==> src/rtl/button_hit_detector.sv <==
// Turns raw asynchronous player buttons into debounced levels and single-cycle
// hit events, reported one per cycle, lowest index first.
module button_hit_detector #(
    parameter int unsigned CLOCK_FREQ  = 50_000,
    parameter int unsigned DEBOUNCE_MS = 10,
    parameter int unsigned NUM_BUTTONS = 4
) (
    input  logic                   clk,
    input  logic                   rst,
    input  logic [NUM_BUTTONS-1:0] btn,
    input  logic                   enable,
    output logic [NUM_BUTTONS-1:0] btn_state,
    output logic                   hit_valid,
    output logic [2:0]             hit_idx,
    output logic                   multi_press
);

    localparam int unsigned D_RAW = (CLOCK_FREQ * DEBOUNCE_MS) / 1000;
    localparam int unsigned D     = (D_RAW < 1) ? 1 : D_RAW;
    localparam int unsigned CNT_W = (D < 2) ? 1 : $clog2(D + 1);
    localparam int unsigned POP_W = 4;

    logic [NUM_BUTTONS-1:0] s1;
    logic [NUM_BUTTONS-1:0] s2;
    logic [NUM_BUTTONS-1:0] stable;
    logic [NUM_BUTTONS-1:0] stable_d;
    logic [NUM_BUTTONS-1:0] new_press;
    logic [NUM_BUTTONS-1:0] pending;

    logic [NUM_BUTTONS-1:0] merged;
    logic [NUM_BUTTONS-1:0] lowest_mask;
    logic [2:0]             lowest_idx;
    logic                   found;
    logic [POP_W-1:0]       press_cnt;

    // Two-flop synchronizer on every raw button level
    always_ff @(posedge clk) begin
        if (rst) begin
            s1 <= '0;
            s2 <= '0;
        end else begin
            s1 <= btn;
            s2 <= s1;
        end
    end

    // Per-button debounce: a level must differ for D consecutive cycles
    for (genvar g = 0; g < int'(NUM_BUTTONS); g++) begin : g_debounce
        logic [CNT_W-1:0] cnt;

        always_ff @(posedge clk) begin
            if (rst) begin
                cnt       <= '0;
                stable[g] <= 1'b0;
            end else if (s2[g] == stable[g]) begin
                cnt <= '0;
            end else if (cnt == CNT_W'(D - 1)) begin
                stable[g] <= s2[g];
                cnt       <= '0;
            end else begin
                cnt <= cnt + CNT_W'(1);
            end
        end
    end

    assign btn_state = stable;

    // Merge queued and fresh presses, pick the lowest index, count fresh presses
    always_comb begin
        merged      = pending | (enable ? new_press : '0);
        lowest_mask = '0;
        lowest_idx  = '0;
        found       = 1'b0;
        press_cnt   = '0;
        for (int i = 0; i < int'(NUM_BUTTONS); i++) begin
            if (merged[i] && !found) begin
                found          = 1'b1;
                lowest_idx     = 3'(i);
                lowest_mask[i] = 1'b1;
            end
            press_cnt = press_cnt + POP_W'(new_press[i]);
        end
    end

    // Rising-edge detect on the debounced level, then the hit queue
    always_ff @(posedge clk) begin
        if (rst) begin
            stable_d    <= '0;
            new_press   <= '0;
            pending     <= '0;
            hit_valid   <= 1'b0;
            hit_idx     <= '0;
            multi_press <= 1'b0;
        end else begin
            stable_d    <= stable;
            new_press   <= stable & ~stable_d;
            multi_press <= enable && (press_cnt >= POP_W'(2));
            if (!enable) begin
                pending   <= '0;
                hit_valid <= 1'b0;
            end else if (found) begin
                hit_valid <= 1'b1;
                hit_idx   <= lowest_idx;
                pending   <= merged & ~lowest_mask;
            end else begin
                hit_valid <= 1'b0;
            end
        end
    end

endmodule

==> config.mk <==
export PLATFORM = asap7
export DESIGN_NAME = button_hit_detector
export DESIGN_NICKNAME = d
export VERILOG_FILES = /design/src/rtl/button_hit_detector.sv
export SDC_FILE = /design/constraint.sdc
export NUM_CORES = 1
export LEC_CHECK = 0
export ABC_AREA = 1
export ABC_CLOCK_PERIOD_IN_PS = 180
export BUFFER_PORTS_ARGS = -buffer_cell BUFx2_ASAP7_75t_R
export CAP_MARGIN = 10
export CORE_MARGIN = 1
export CORE_UTILIZATION = 40
export CORNER = BC
export CTS_BUF_LIST = BUFx16f_ASAP7_75t_R
export CTS_CLUSTER_SIZE = 28
export DETAILED_ROUTE_END_ITERATION = 6
export REMOVE_ABC_BUFFERS = 1
export SLEW_MARGIN = 20
export SYNTH_ARGS = -nofsm -noshare
export SYNTH_HDL_FRONTEND = slang
export SYNTH_SLANG_ARGS = --single-unit
==> constraint.sdc <==
# times in ps, capacitances in fF
create_clock -name clk -period 180 [get_ports clk]
set_input_delay 18 -clock clk [delete_from_list [all_inputs] [get_ports clk]]
set_output_delay 18 -clock clk [all_outputs]
set_load 5 [all_outputs]
* Word-level counts from Yosys, hierarchy flattened *
Index checks and enable logic that the tools add are counted.

word-level totals
  bits in registers = 65
  output and inout bits = 9

cells by class
  add/subtract/negate cells = 7
  $lt $le $gt $ge = 1
  equal/unequal tests = 8
  muxes and demuxes = 12
  bitwise logic cells = 10
  reduce and logical (&&, ||, !) cells = 17

operator list
  cell                   count
  $add A9 B1 Y9 const B  4
  $eq A9 B9 Y1 const B   4
  $reduce_or A3 Y1       4
  $reduce_and A2 Y1      5
  $mux W1                9
  $and A4 B4 Y4          2
  $not A4 Y4             2
  $mux W3                2
  $not A1 Y1             5
  $add A3 B1 Y4          1
  $eq A1 B1 Y1           4
  $ge A4 B2 Y1 const B   1
  $logic_and A1 B1 Y1    4
  $mux W4                1
  $or A4 B4 Y4           1
  $add A2 B1 Y3          1
  $logic_not A1 Y1       3
  $add A1 B1 Y2          1
  $reduce_or A2 Y1       1

* Depth between registers and ports, before layout *
Gate-level depths: netlist of run 1.

  word-level depth = 14
  gate-level depth with buffers = 8

* Worst setup path before layout of run 1 *
No wires, ideal clock.

  kind = reg2reg
  from = reg g_debounce[0].cnt[0]
  to = reg g_debounce[0].cnt[7]
  setup time = 15.0 ps
  arrival time = 138.2 ps
  required time = 165.0 ps
  path slack = 26.8 ps
  stages on the path, launching flop included = 6
  clock period less this slack = 153.2 ps
  cells stage by stage = DFFHQNx1 -> NOR2x2 -> NAND3x1 -> OAI21x1 -> NOR2x1 -> AND2x2

on the way
  cells in the longest elaborated chain, start to end = 2
  elaborated cells between the ends (all ways) = 3
  those cells by class = 1 x add/sub; 1 x eq/ne; 1 x reduce/logical

RTL lines
  item                                                   line  text
  start, declared                                        49    logic [CNT_W-1:0] cnt;
  start signal, assigned                                 61    cnt <= cnt + CNT_W'(1);
  branches (longest 2 deep; another with $add A9 B1 Y9)  -

Several ways; the timed one is not identified.
A chain may end at the register's enable or synchronous reset.

* Final worst setup path of run 1 *
Ends and elaborated chain as after synthesis.

==> flow_summary.yaml, run 1 <==
synthesis:
  avgSynthCellArea_sq_um: 0.141
  ys_ff_latch: 63
  syn-instance-count: 292
  yosysSeqAreaShare_pct: 44.7
  ys_warn_count: 1
  mappedNetlistArea_sq_um: 41.1
  yosysUniqueCellTypes: 26
pwr:
  powerDensity_mw_per_mm2: 26600
  p_leak_nw: 27.9
  vdd_drop_max_v: 0.00918
floorplanning:
  dieWidth_um: 12.1
  start_util_pct: 40.7
  fp.dieH_um: 12.1
  core_sq_um: 101
  pin_count: 16
  die-area_sq_um: 147
  placementRows: 37
routing:
  post-route-drc-count: 0
  post_drt_wl_per_cell_um: 1.27
  antenna_left: 0
  detail_route.iter0.violations: 47
  dr_wl_m3_um: 223
  first_pass_iters: 3
  via_count: 2225
  viasPerCell: 5.62
  wirelength_m2_um: 235
  m4RoutedLength_um: 28
  wl_um: 502
clocking:
  cts_setup_buffers: 0
  cts_resized: 0
  cts_root_buf: "BUFx16f"
  clk_latency_ps: 36
  numCtsBuffers: 9
  hold_buffers: 5
  htreeDepth: 3
  clkSlewWorstSetupHoldPaths_ps: 8
  cts.path.max_buffers: 2
  clock_sinks: 63
  cts_tree: "done"
min_path:
  min-delay-start: "btn[2]"
  holdPathEnd: "s1[2]"
  hold_path_class: "in -> reg"
  whs_path_depth: 3
timing:
  worstMarginPinSlew_ps: 75.9
  hold_viol_final: 0
  finalCritPeriodShare_pct: 88.7
  setup_violations: 0
  skew_ps: 2.43
  slew_headroom_pct: 76.3
  slew_viol_final: 0
  rsz0062_at_grt: "no"
  finalSetupTns_ps: 0
  period_needed_ps: 160
  fmax_mhz: 6260
finish:
  nets: 325
  layout-drive-gt1-share_pct: 27.0
  multi_input_comb_area_sq_um: 20.6
  num_antenna_cells: 0
  area_delta_synth_final_pct: 15.7
  n_fill_cell: 481
  fin_cells: 396
  post-route-util_pct: 47.1
  seq_area_sq_um: 18.4
worst_setup_path:
  rr_worst_depth: 5
  crit_chain: "NOR2x2 > NAND3x1 > OAI21x1 > NOR2x1 > AND2x2"
  timing.rr.start: "g_debounce[0].cnt[0]"
  critPathSlowestCell: "DFFHQNx1"
  arrival_ps: 185
  worstPathRequired_ps: 205
  cpPeakStageDelay_ps: 45
  ff2ff_setup_slack_ps: 20
  end_kind: "flop"
  r2r-end: "g_debounce[0].cnt[7]"
  critPathKind: "reg -> reg"
  cp_max_fo: 8
  startpoint_type: "flop"
global_route:
  grt_max_degree: 11
  grt_pass1_vias: 2162
  grt_usage_pct: 4.53
  grt_pass1_wl_um: 882
  grt-ovfl-total: 0
placement:
  dp.cells: 376
  place.gp.congestion: 0.492
  place_hpwl_um: 371
  port_buffers: 14
job:
  cap_violations: 0
outcome:
  status: "finished clean"
[routing by layer]
| metal | up-vias | share of wire, % | track usage (%) |
|---|---|---|---|
| M5 | 0 | 2.8 | 2.08 |
| M6 | 0 | 0 | 0 |
| M3 | 57 | 44 | 8.13 |
| M1 | 979 | - | - |
| M4 | 16 | 5.6 | 1.72 |
| M2 | 1173 | 47 | 10.5 |
| M7 | - | 0 | 0 |
[registers in the layout, summed over array words and instances, names as in the netlist]
| name | flops |
|---|---|
| pending | 3 |
| stable_d | 4 |
| hit_idx | 2 |
| btn_state | 4 |
| s1 | 4 |
| s2 | 4 |
| multi_press | 1 |
| g_debounce.cnt | 36 |
| new_press | 4 |
| hit_valid | 1 |
[layout by cell type, fill, tap and decap left out, drive strengths merged]
cell type	count
OA21	2
BUF	30
OR2	2
AND2	21
DFFHQN	63
OR3	1
OA211	7
AOI21	13
TIELO	1
OR4	3
NOR2	52
XOR2	11
AO21	7
NAND2	16
XNOR2	3
INV	42
AO31	1
NAND3	8
OAI21	16
AND3	6
AND4	1
NOR3	16
[cell type report]
cell class	count	area share [%]
multi-input combinational	186	43.3
tap	74	4.54
tie	1	0.0921
clock inverter	6	0.614
clock buffer	9	6.08
inverter	36	3.38
sequential	63	38.7
timing repair buffer	21	3.28
[power breakdown]
| group | internal [mW] | total [mW] | switching (mW) | leakage [nW] |
|---|---|---|---|---|
| Combinational | 0.0116 | 0.0282 | 0.0166 | 14.5 |
| Clock | 0.460 | 0.693 | 0.233 | 3.07 |
| Sequential | 0.537 | 0.540 | 0.00321 | 10.4 |
| Total | 1.01 | 1.26 | 0.253 | 27.9 |
[cell usage after synthesis (all sizes together)]
master,instances,area [sq um]
XNOR2,3,0.481
NAND2,16,1.40
OR3,1,0.102
OA21,2,0.204
TIELO,1,0.0437
AO31,1,0.233
OAI21,16,1.87
AND3,6,0.525
OR4,3,0.321
DFFHQN,63,18.4
XOR2,11,1.76
OR2,2,0.175
NOR3,16,2.57
AND2,21,1.84
NOR2,52,4.78
AND4,1,0.102
AOI21,13,1.52
AO21,7,0.612
NAND3,8,1.28
INV,36,1.60
BUF,6,0.452
OA211,7,0.816
[critical path: cells and delay by family, from the launching register on]
kind | cells | cell delay (ps)
and+or+nand+nor | 4 | 72
DFF | 1 | 45
AOI/OAI and AO/OA | 1 | 30
[cell families (layout without fill, tap and decap cells)]
group	count (synthesis)	in the layout	share of synthesized area [%]
and+or+nand+nor	126	126	31.9
DFF	63	63	44.7
AOI/OAI and AO/OA	46	46	12.8
buffers and inverters	42	72	5.01
xor gates and xnor gates	14	14	5.47
other	1	1	0.107
[how the worst max path moves through the flow]
stage | startpoint | endpoint | slack, ps | cells after the start
after floorplan | g_debounce[0].cnt[0] | g_debounce[0].cnt[7] | 27 | 5
after global placement | g_debounce[0].cnt[0] | g_debounce[0].cnt[7] | 21 | 5
after detailed placement | g_debounce[0].cnt[0] | g_debounce[0].cnt[7] | 18 | 5
after CTS | g_debounce[0].cnt[0] | g_debounce[0].cnt[7] | 21 | 5
after global routing | g_debounce[0].cnt[0] | g_debounce[0].cnt[7] | 16 | 5
final | g_debounce[0].cnt[0] | g_debounce[0].cnt[7] | 20 | 5
[stage by stage]
| stage | total power [mW] | area [sq um] | hold slack [ps] | setup slack (ps) |
|---|---|---|---|---|
| after floorplan | 0.568 | 40.6 | 13.2 | 26.8 |
| after global placement | 0.578 | 44.0 | 31.7 | 21.2 |
| after detailed placement | 0.578 | 44.0 | 32.0 | 18.4 |
| after CTS | 1.27 | 47.5 | 5.00 | 20.8 |
| after global routing | 1.29 | 47.5 | 5.03 | 16.1 |
| final | 1.26 | 47.5 | 6.07 | 20.4 |
Power figures use the tool's default switching activity.
==> run 2: changes to the inputs <==
--- a/config.mk
+++ b/config.mk
@@ -12,7 +12,7 @@
 export CORE_MARGIN = 1
 export CORE_UTILIZATION = 40
 export CORNER = BC
-export CTS_BUF_LIST = BUFx16f_ASAP7_75t_R
+export CTS_BUF_LIST = BUFx8_ASAP7_75t_R
 export CTS_CLUSTER_SIZE = 28
 export DETAILED_ROUTE_END_ITERATION = 6
 export REMOVE_ABC_BUFFERS = 1
==> run 2 against run 1 <==
Against the previous run: non-clock buffer count stayed put; largest power group is now registers; total power down 20%; highest routed layer unchanged; critical endpoint unchanged; setup slack improved by 2.3 ps; flip-flop and latch count unchanged; clock skew is 0.53 ps lower; sequential power down 0.7%.
==> flow_summary.yaml, run 2 (synthesis gave the netlist of run 1 again) <==
outcome:
  status: "finished clean"
min_path:
  min-delay-start: "btn[2]"
  hold_path_class: "in -> reg"
  whs_path_depth: 3
timing:
  slew_headroom_pct: 76.4
  setup_violations: 0
  period_needed_ps: 157
  slew_viol_final: 0
  worstMarginPinSlew_ps: 75.6
  finalCritPeriodShare_pct: 87.4
  hold_viol_final: 0
  fmax_mhz: 6360
  finalSetupTns_ps: 0
  setup_slack_ps: 22.7
  rsz0062_at_grt: "no"
  skew_ps: 1.90
clocking:
  cts_root_buf: "BUFx8"
  cts.path.max_buffers: 2
  clkSlewWorstSetupHoldPaths_ps: 11
  htreeDepth: 3
  cts_tree: "done"
  clock_sinks: 63
  cts_resized: 0
  hold_buffers: 5
  numCtsBuffers: 9
  clk_latency_ps: 39
  cts_setup_buffers: 0
routing:
  viasPerCell: 5.56
  first_pass_iters: 3
  post-route-drc-count: 0
  detail_route.iter0.violations: 40
  wl_um: 502
  via_count: 2201
  post_drt_wl_per_cell_um: 1.27
  antenna_left: 0
placement:
  port_buffers: 14
  place_hpwl_um: 371
  post-place-ws_ps: 18.4
  place.gp.congestion: 0.492
worst_setup_path:
  critPathKind: "reg -> reg"
  ff2ff_setup_slack_ps: 23
  cp_max_fo: 8
  arrival_ps: 192
  endpoint: "g_debounce[0].cnt[7]"
  timing.rr.start: "g_debounce[0].cnt[2]"
  startpoint: "g_debounce[0].cnt[2]"
  rr_worst_depth: 5
  startpoint_type: "flop"
  r2r-end: "g_debounce[0].cnt[7]"
  end_kind: "flop"
  worstPathRequired_ps: 215
finish:
  layout-drive-gt1-share_pct: 27.0
  nets: 325
  largest_reg_flops: 36
  top_register: "g_debounce.cnt"
  final_cell_mix: "63 x DFFHQNx1, 48 x NOR2x1, 38 x INVx1"
  area_delta_synth_final_pct: 12.8
  n_fill_cell: 483
  final_common_cell: "DFFHQNx1"
  num_antenna_cells: 0
pwr:
  finalPower_mw: 1.01
  powerDensity_mw_per_mm2: 21800
  p_leak_nw: 26.5
  vdd_drop_max_v: 0.00605
floorplanning:
  pin_count: 16
  die-area_sq_um: 147
  fp.dieH_um: 12.1
  start_util_pct: 40.7
  dieWidth_um: 12.1
  core_sq_um: 101
  placementRows: 37
global_route:
  grt_pass1_vias: 2149
  grt_usage_pct: 4.49
  grt-ovfl-total: 0
  grt_max_degree: 11
  grt_pass1_wl_um: 881
job:
  cap_violations: 0
run 2: cell types whose count changed in the layout (fill, tap and decap cells not counted), sizes merged:
cell	before	now
BUF	30	31
INV	42	41
run 2: critical path, cell delays in order, from the launching register on:
cell	delay (ps)
DFFHQNx1	45
INVx1	13
OR3x2	29
OAI21x1	34
NOR2x1	13
AND2x2	17
run 2: how the worst min path moves through the flow:
stage               endpoint  slack, ps
floorplan              s2[0]         13
global placement       s1[2]         32
detailed placement     s1[2]         32
CTS                    s1[0]          2
global route           s1[0]          1
finish                 s1[2]          2
run 2: area by class of cell:
cell class | instances | area (sq um) | area share, %
clock inverter | 5 | 0.233 | 0.504
tie | 1 | 0.0437 | 0.0945
clock buffer | 10 | 1.75 | 3.78
timing repair buffer | 21 | 1.56 | 3.37
sequential | 63 | 18.4 | 39.7
multi-input combinational | 186 | 20.6 | 44.5
inverter | 36 | 1.60 | 3.46
tap | 74 | 2.16 | 4.66
run 2: metrics by stage:
step	cell area (sq um)	cells	util (%)	hold WS [ps]
5_1_grt	46.3	396	45.9	0.975
3_3_place_gp	44.0	376	43.6	31.7
3_5_place_dp	44.0	376	43.6	32.0
6_report	46.3	396	45.9	2.25
2_1_floorplan	40.6	286	-	13.2
4_1_cts	46.3	396	45.9	1.66
run 2: layer usage:
metal / vias to the layer above / wire [um] / GRT usage (%)
M7: - / 0 / 0
M6: 0 / 0 / 0
M5: 0 / 12 / 1.83
M4: 13 / 28 / 1.72
M3: 57 / 221 / 8.15
M2: 1152 / 238 / 10.5
M1: 979 / - / -
run 2: report_power, final:
| group | internal, mW | switching, mW | total (mW) |
|---|---|---|---|
| clock | 0.257 | 0.189 | 0.445 |
| combinational | 0.0116 | 0.0167 | 0.0283 |
| sequential | 0.533 | 0.00321 | 0.536 |
==> run 3: changes to the inputs <==
--- a/config.mk
+++ b/config.mk
@@ -9,6 +9,7 @@
 export ABC_CLOCK_PERIOD_IN_PS = 180
 export BUFFER_PORTS_ARGS = -buffer_cell BUFx2_ASAP7_75t_R
 export CAP_MARGIN = 10
+export CORE_ASPECT_RATIO = 1.1
 export CORE_MARGIN = 1
 export CORE_UTILIZATION = 40
 export CORNER = BC
==> run 3 against run 2 <==
Against the previous run: first-iteration DRC count stayed put; sequential power hardly changed; setup slack better by 1.0 ps; critical endpoint unchanged; hold slack worse by 0.62 ps; flip-flop and latch count stayed put; clock power is 2% higher; die area hardly changed; clock skew is 0.18 ps higher; count of clock-buffer cells in the layout stayed put; global-route usage is 0.21 points higher; total power is 1.0% higher; combinational power is 2% lower; largest power group unchanged.
==> flow_summary.yaml, run 3 (synthesis gave the netlist of run 1 again) <==
outcome:
  status: "finished clean"
floorplanning:
  start_util_pct: 40.6
  dieWidth_um: 11.7
  pin_count: 16
  core_sq_um: 101
  die-area_sq_um: 147
  fp.dieH_um: 12.6
  placementRows: 39
worst_setup_path:
  end_kind: "flop"
  startpoint_type: "flop"
  rr_worst_depth: 5
  critPathKind: "reg -> reg"
  worstPathRequired_ps: 216
  cp_max_fo: 8
  arrival_ps: 192
min_path:
  hold_path_class: "in -> reg"
  whs_path_depth: 3
timing:
  rsz0062_at_grt: "no"
  period_needed_ps: 156
  setup_violations: 0
  hold_viol_final: 0
  finalCritPeriodShare_pct: 86.8
  skew_ps: 2.08
  worstMarginPinSlew_ps: 75.5
  finalSetupTns_ps: 0
  slew_viol_final: 0
  setup_slack_ps: 23.7
  fmax_mhz: 6400
  hold-worst-slack_ps: 1.62
  slew_headroom_pct: 76.4
clocking:
  cts_resized: 0
  cts_root_buf: "BUFx8"
  clk_latency_ps: 40
  numCtsBuffers: 9
  htreeDepth: 3
  hold_buffers: 4
  cts.path.max_buffers: 2
  clock_sinks: 63
  clkSlewWorstSetupHoldPaths_ps: 11
  cts_setup_buffers: 0
  cts_tree: "done"
routing:
  antenna_left: 0
  dr_wl_m3_um: 237
  wirelength_m2_um: 223
  first_pass_iters: 3
  viasPerCell: 5.52
  post_drt_wl_per_cell_um: 1.25
  detail_route.iter0.violations: 40
  wl_um: 500
  m4RoutedLength_um: 18
  via_count: 2201
  post-route-drc-count: 0
job:
  cap_violations: 0
finish:
  fin_cells: 399
  n_fill_cell: 538
  final_cell_mix: "63 x DFFHQNx1, 48 x NOR2x1, 35 x INVx1"
  seq_area_sq_um: 18.4
  nets: 324
  multi_input_comb_area_sq_um: 20.6
  largest_reg_flops: 36
  layout-drive-gt1-share_pct: 27.7
  fin_area_sq_um: 46.4
  top_register: "g_debounce.cnt"
  area_delta_synth_final_pct: 13.1
  post-route-util_pct: 45.9
  num_antenna_cells: 0
  final_common_cell: "DFFHQNx1"
pwr:
  vdd_drop_max_v: 0.00675
  finalPower_mw: 1.02
  powerDensity_mw_per_mm2: 22000
  p_leak_nw: 26.5
global_route:
  grt_pass1_wl_um: 885
  grt_usage_pct: 4.70
  grt_max_degree: 11
  grt-ovfl-total: 0
  grt_pass1_vias: 2198
placement:
  port_buffers: 14
  place.gp.congestion: 0.498
  placed_cell_area_sq_um: 44.1
  post-place-ws_ps: 18.1
  dp.cells: 380
  place_hpwl_um: 371
==> run 3: routing by layer <==
| layer | GRT usage [%] | share of wire, % | up-vias |
|---|---|---|---|
| M1 | - | - | 977 |
| M2 | 10.2 | 45 | 1156 |
| M3 | 8.65 | 47 | 47 |
| M4 | 1.42 | 3.6 | 21 |
| M5 | 2.96 | 4.0 | 0 |
| M6 | 0 | 0 | 0 |
| M7 | 0 | 0 | - |
==> run 3: final cells by class <==
class	instances	area share (%)
tie cells	1	0.0942
well taps	78	4.90
clock inverters	5	0.660
clock buffers	10	3.77
repair buffers	20	3.20
flip-flops and latches	63	39.6
inverters	36	3.45
multi-input cells	186	44.3
==> run 3: report_power, final <==
part           total (mW)  switching [mW]  internal (mW)
logic              0.0278          0.0166         0.0112
clock network       0.456           0.196          0.260
registers           0.536         0.00315          0.533
total                1.02           0.216          0.804
==> run 3: worst paths after layout <==
check	slack, ps	from	endpoint
setup reg to reg	24	g_debounce[0].cnt[2]	g_debounce[0].cnt[7]
setup / recovery	24	g_debounce[0].cnt[2]	g_debounce[0].cnt[7]
hold / removal	2	btn[0]	s1[0]
hold reg to reg	33	s1[3]	s2[3]
==> run 3: worst max-delay path, stage by stage (launching register included) <==
cell and delay (ps):
DFFHQNx1 44, INVx1 13, OR3x2 29, OAI21x1 36
NOR2x1 13, AND2x2 17
